`src/rtl/message_receiver_if.sv`:
```
// Bundle of the serial receive path: line input toward the receiver and the
// parallel word / status outputs toward the message consumer.
interface message_receiver_if #(
  parameter int DATA_W = 8
);
  logic              serial_in;
  logic [DATA_W-1:0] data_out;
  logic              valid;
  logic              frame_err;
  logic              busy;

  // master: the link/consumer side; slave: the receiver itself
  modport master (output serial_in, input data_out, valid, frame_err, busy);
  modport slave  (input serial_in, output data_out, valid, frame_err, busy);
endinterface

```
`src/rtl/message_receiver.sv`:
```
// Serial message receiver: start-bit detect on an idle-high line, LSB-first
// data sampled at bit centres, stop-bit check, parallel word with pulses.
module message_receiver #(
  parameter int DATA_W        = 8,
  parameter int TICKS_PER_BIT = 4
) (
  input  logic                clk,
  input  logic                rst,
  message_receiver_if.slave   bus
);
  localparam int HALF   = TICKS_PER_BIT / 2;
  localparam int TICK_W = (TICKS_PER_BIT > 2) ? $clog2(TICKS_PER_BIT) : 1;
  localparam int BIT_W  = (DATA_W > 1) ? $clog2(DATA_W) : 1;

  localparam logic [TICK_W-1:0] TICK_HALF = TICK_W'(HALF - 1);
  localparam logic [TICK_W-1:0] TICK_LAST = TICK_W'(TICKS_PER_BIT - 1);
  localparam logic [BIT_W-1:0]  BIT_LAST  = BIT_W'(DATA_W - 1);

  typedef enum logic [1:0] {
    IDLE  = 2'd0,
    START = 2'd1,
    DATA  = 2'd2,
    STOP  = 2'd3
  } state_t;

  state_t            state_reg,   state_next;
  logic [TICK_W-1:0] tick_reg,    tick_next;
  logic [BIT_W-1:0]  bit_cnt_reg, bit_cnt_next;
  logic [DATA_W-1:0] shifter_reg, shifter_next;
  logic [DATA_W-1:0] data_reg,    data_next;
  logic              valid_reg,   valid_next;
  logic              err_reg,     err_next;
  logic [DATA_W:0]   shift_cat;

  always_ff @(posedge clk) begin
    if (rst) begin
      state_reg   <= IDLE;
      tick_reg    <= '0;
      bit_cnt_reg <= '0;
      shifter_reg <= '0;
      data_reg    <= '0;
      valid_reg   <= 1'b0;
      err_reg     <= 1'b0;
    end else begin
      state_reg   <= state_next;
      tick_reg    <= tick_next;
      bit_cnt_reg <= bit_cnt_next;
      shifter_reg <= shifter_next;
      data_reg    <= data_next;
      valid_reg   <= valid_next;
      err_reg     <= err_next;
    end
  end

  // New bit enters at the MSB so the first (LSB) bit ends up in bit 0.
  assign shift_cat = {bus.serial_in, shifter_reg};

  always_comb begin
    state_next   = state_reg;
    tick_next    = tick_reg;
    bit_cnt_next = bit_cnt_reg;
    shifter_next = shifter_reg;
    data_next    = data_reg;
    valid_next   = 1'b0;
    err_next     = 1'b0;

    case (state_reg)
      IDLE: begin
        if (!bus.serial_in) begin
          state_next = START;
          tick_next  = '0;
        end
      end

      START: begin
        if (tick_reg == TICK_HALF) begin
          tick_next = '0;
          if (!bus.serial_in) begin
            state_next   = DATA;
            bit_cnt_next = '0;
          end else begin
            state_next = IDLE;
          end
        end else begin
          tick_next = tick_reg + 1'b1;
        end
      end

      DATA: begin
        if (tick_reg == TICK_LAST) begin
          tick_next    = '0;
          shifter_next = shift_cat[DATA_W:1];
          if (bit_cnt_reg == BIT_LAST) begin
            state_next = STOP;
          end else begin
            bit_cnt_next = bit_cnt_reg + 1'b1;
          end
        end else begin
          tick_next = tick_reg + 1'b1;
        end
      end

      STOP: begin
        if (tick_reg == TICK_LAST) begin
          tick_next  = '0;
          state_next = IDLE;
          if (bus.serial_in) begin
            data_next  = shifter_reg;
            valid_next = 1'b1;
          end else begin
            err_next = 1'b1;
          end
        end else begin
          tick_next = tick_reg + 1'b1;
        end
      end

      default: begin
        state_next = IDLE;
        tick_next  = '0;
      end
    endcase
  end

  assign bus.data_out  = data_reg;
  assign bus.valid     = valid_reg;
  assign bus.frame_err = err_reg;
  assign bus.busy      = (state_reg != IDLE);
endmodule

```
`src/flat_wrapper.sv`:
```
// flat-port wrapper written by rule: the top's interface ports become plain ports
module message_receiver_flat 
#(
  parameter int DATA_W        = 8,
  parameter int TICKS_PER_BIT = 4
)
  (clk, rst, bus_serial_in, bus_data_out, bus_valid, bus_frame_err, bus_busy);
  message_receiver_if #(.DATA_W(DATA_W)) bus_i ();
  input  logic clk;
  input  logic rst;
  input wire logic [$bits(bus_i.serial_in)-1:0] bus_serial_in;
  output wire logic [$bits(bus_i.data_out)-1:0] bus_data_out;
  output wire logic [$bits(bus_i.valid)-1:0] bus_valid;
  output wire logic [$bits(bus_i.frame_err)-1:0] bus_frame_err;
  output wire logic [$bits(bus_i.busy)-1:0] bus_busy;
  assign bus_i.serial_in = bus_serial_in;
  assign bus_data_out = bus_i.data_out;
  assign bus_valid = bus_i.valid;
  assign bus_frame_err = bus_i.frame_err;
  assign bus_busy = bus_i.busy;
  message_receiver #(.DATA_W(DATA_W), .TICKS_PER_BIT(TICKS_PER_BIT)) u_core (.clk(clk), .rst(rst), .bus(bus_i));
endmodule
```
`config.mk`:
```
export PLATFORM = ihp-sg13g2
export DESIGN_NAME = message_receiver_flat
export DESIGN_NICKNAME = d
export VERILOG_FILES = /design/src/rtl/message_receiver_if.sv /design/src/rtl/message_receiver.sv /design/src/flat_wrapper.sv
export SDC_FILE = /design/constraint.sdc
export NUM_CORES = 1
export LEC_CHECK = 0
export BUFFER_PORTS_ARGS = -buffer_cell sg13g2_buf_2
export CAP_MARGIN = 20
export CORE_MARGIN = 20
export CORE_UTILIZATION = 51
export DETAILED_ROUTE_END_ITERATION = 8
export PLACE_DENSITY = 0.83
export SYNTH_ARGS = -nofsm -noshare
export SYNTH_HDL_FRONTEND = slang
export SYNTH_SLANG_ARGS = --single-unit
```
`constraint.sdc`:
```
create_clock -name clk -period 0.8 [get_ports clk]
set_input_delay 0.08 -clock clk [delete_from_list [all_inputs] [get_ports clk]]
set_output_delay 0.08 -clock clk [all_outputs]
set_load 0.02 [all_outputs]
```
==> impl_results.md <==
* CTS Root Cell: buf_2
* CP max stage cell: dfrbpq_2
* P_int at 1.88 mW
* DR WL Metal3 at 1570 µm
* Number of buffers created by CTS at 5
* Layout cell share with drive strength beyond 1 at 37.6%
* Drt drc at 0
* Max-fanout violation count at 0
* Placer Congestion at 0.470
* Max incr delay on CP at 0.22 ns
* Hold crit path type: in2reg
* First-pass GRT wire length at 6010 µm
* Pre-CTS setup slack at -0.0809 ns
* Ys Warns at 1
* Initial DRC Count at 112
* Slew Limit Headroom at 92.0%
* Area of the multi-input gates at approximately 960 µm²
* Post-DP HPWL at roughly 2700 µm
* Ant diodes at 0
* Static leakage at 85.2 nW
* Critical Path RT at 0.88 ns
* Post-synthesis sequential area ratio at 56.4%
* Placed Instance Area at 0.00259 mm²
* Routed length per instance at 20.9 µm
* CTS tree: done
* RSZ-0062 raised after global routing: yes
* Final #Nets at 196
* Power Dens Cells at around 770 mW/mm²
* Pre-Repair DR Iteration Count at 4
* Worst-path cell chain: buf_4, nor2_2, buf_1, and2_1, o21ai_1, a21oi_1
* Post-route cell area at 0.00288 mm²
* Sw Share at 15.5%
* Initial antenna violation count at 0
* Clock sink count at 25
* Die H at 105 µm
* Metal2 wire length at 2170 µm
* Final WS setup at -0.0987 ns
* Wire length on Metal4 at 291 µm
* Synthesized area at 0.00217 mm²
* Largest net degree at the start of global routing at 9
* Register Area at ~0.0012 mm²
* Syn avg cell area at roughly 17 µm²
* Io pins at 14
* Crit-path leading delay family: compound AO/OA/AOI/OAI gates
* Worst-path maximum fanout at 5
* Period utilization at 112%
* Port Buffers at 13
* Final ANT Viol Nets at 0
* Htree depth at 2
* Total track usage at 5.00%
* Setup TNS at -1.11 ns
* Startpoint type of the worst setup path: register
* Final number of setup-violating endpoints at 23
* Final min period at 0.899 ns
* Die W at 105 µm
* Failing checks: negative setup slack
* FP Rows at 16
* Area delta synth->final at 32.9%
* Total of max-cap violations at 0
* Core area at 0.00392 mm²
* FILL cells at 156
* Crit. End Element: register
* Flop pwr share at 76.0%
* Switch Pwr at about 350 µW
* GRT overflow at 0
* Final wirelength at 4050 µm
* Critical path type: reg2reg
* Worst Path Buf+Inv at 2
* Number of distinct standard cells referenced by the synthesized netlist at 27
* Post-synth top area cell: dfrbpq_1
* Yosys reg bits at 25
* Die ar. at 0.0111 mm²
* Initial Utilization at 55.4%
* Gate power share at approximately 6.0%
* Status: complete, but fails checks
* Via count at 1,112
* Clock Latency Late Sink at approximately 0.21 ns
* Slew of the pin with the lowest slew margin at around 0.2 ns
* Top-area cell type share of the netlist area at 56.4%
* Post-Syn Instances at about 130
* Vias in the first global route at between 1,000 and 1,500
* Final clock skew at between 0.01 and 0.015 ns
* Synth area leaders: dfrbpq_1 (56%), nand2_1 (12%), a21oi_1 (9.6%)
* Max Fclk at roughly 1100 MHz
* Clock power share at 18.0%
* Vias per cell at 5.73
* Worst path arrival time at 0.98 ns
* Final count of pins violating max slew at 0
* Final Hold Viols at 0
* VDD IR max at 5280 µV
* CTS clk-pin slew, worst paths at 0.08 ns
* TAP cells at 0
* Max clock buf depth at 2
==> routing by layer <==
layer	track usage [%]	vias up	part of all wire, %
Metal1	-	551	-
Metal2	13.5	493	54
Metal3	7.30	65	39
Metal4	0	3	7.2
Metal5	0	-	0.44
==> through the flow <==
stage	utilization [%]	hold slack (ns)	total power, mW	std cells
after CTS	70.5	0.0281	2.20	190
after floorplan	-	0.141	1.79	152
after global routing	73.6	0.0332	2.29	194
after detailed placement	66.0	0.242	1.82	178
final	73.6	0.0428	2.23	194
after global placement	66.0	0.246	1.82	178
==> path summary, 6_finish.rpt <==
| kind | startpoint | end | slack [ns] | depth (start not counted) |
|---|---|---|---|---|
| setup / recovery | u_core.state_reg[1] | u_core.tick_reg[1] | -0.1 | 6 |
| hold reg to reg | u_core.bus.data_out[7] | u_core.bus.data_out[7] | 0.30 | 2 |
| hold / removal | bus_serial_in | u_core.bus.frame_err | 0.04 | 2 |
| setup reg to reg | u_core.state_reg[1] | u_core.tick_reg[1] | -0.1 | 6 |
==> worst register-to-register path, stage by stage, from the launching register on <==
cell,delay (ns)
dfrbpq_2,0.22
buf_4,0.11
nor2_2,0.04
buf_1,0.08
and2_1,0.10
o21ai_1,0.14
a21oi_1,0.08
==> cells in the mapped netlist <==
library cell / number
a21oi_1: 23
a221oi_1: 3
a22oi_1: 1
and2_1: 3
and3_2: 1
buf_1: 2
buf_2: 2
buf_4: 1
buf_8: 3
dfrbpq_1: 25
inv_1: 3
nand2_1: 37
nand2b_1: 1
nand2b_2: 1
nand3_1: 3
nand3b_1: 1
nand4_1: 1
nor2_1: 3
nor2b_1: 3
nor2b_2: 1
nor3_1: 3
nor3_2: 1
nor4_1: 1
o21ai_1: 1
or2_1: 2
tiehi: 1
xnor2_1: 1
==> layout by cell type, fill, tap and decap left out, drive strengths merged <==
master,count
nand2,37
and2,3
a221oi,3
a21oi,23
nand2b,2
and3,1
buf,47
nand3,3
a22oi,1
o21ai,1
nor4,1
tiehi,25
nand4,1
xnor2,1
nor2b,4
nand3b,1
or2,2
nor2,3
inv,6
nor3,4
dfrbpq,25
==> power by group through the flow <==
stage | Sequential (mW) | Combinational, mW | Clock (mW)
after CTS | 1.69 | 0.0996 | 0.410
after floorplan | 1.73 | 0.0600 | 0
final | 1.69 | 0.133 | 0.400
after global routing | 1.69 | 0.145 | 0.453
after global placement | 1.73 | 0.0901 | 0
after detailed placement | 1.73 | 0.0925 | 0
==> cells by family after synthesis <==
group / Yosys count / share of synthesized area [%]
AOI/OAI and AO/OA: 28 / 12.5
other: 1 / 0.334
and+or+nand+nor: 62 / 23.8
DFF: 25 / 56.4
buffers and inverters: 11 / 6.19
xor gates and xnor gates: 1 / 0.669
==> layout make-up <==
type	count	area share (%)
clock buffer	5	1.57
tie	25	6.29
sequential	25	42.7
timing repair buffer	42	14.9
multi-input combinational	91	33.4
inverter	3	0.566
clock inverter	3	0.566
==> repair_timing <==
item,4_1_cts,5_1_grt
setup buffers,4,4
hold buffers,0,0
pin swaps,10,10
gates resized for setup,22,15
setup endpoints to repair,22,25
Note: power is estimated with default switching activity, not from simulation.
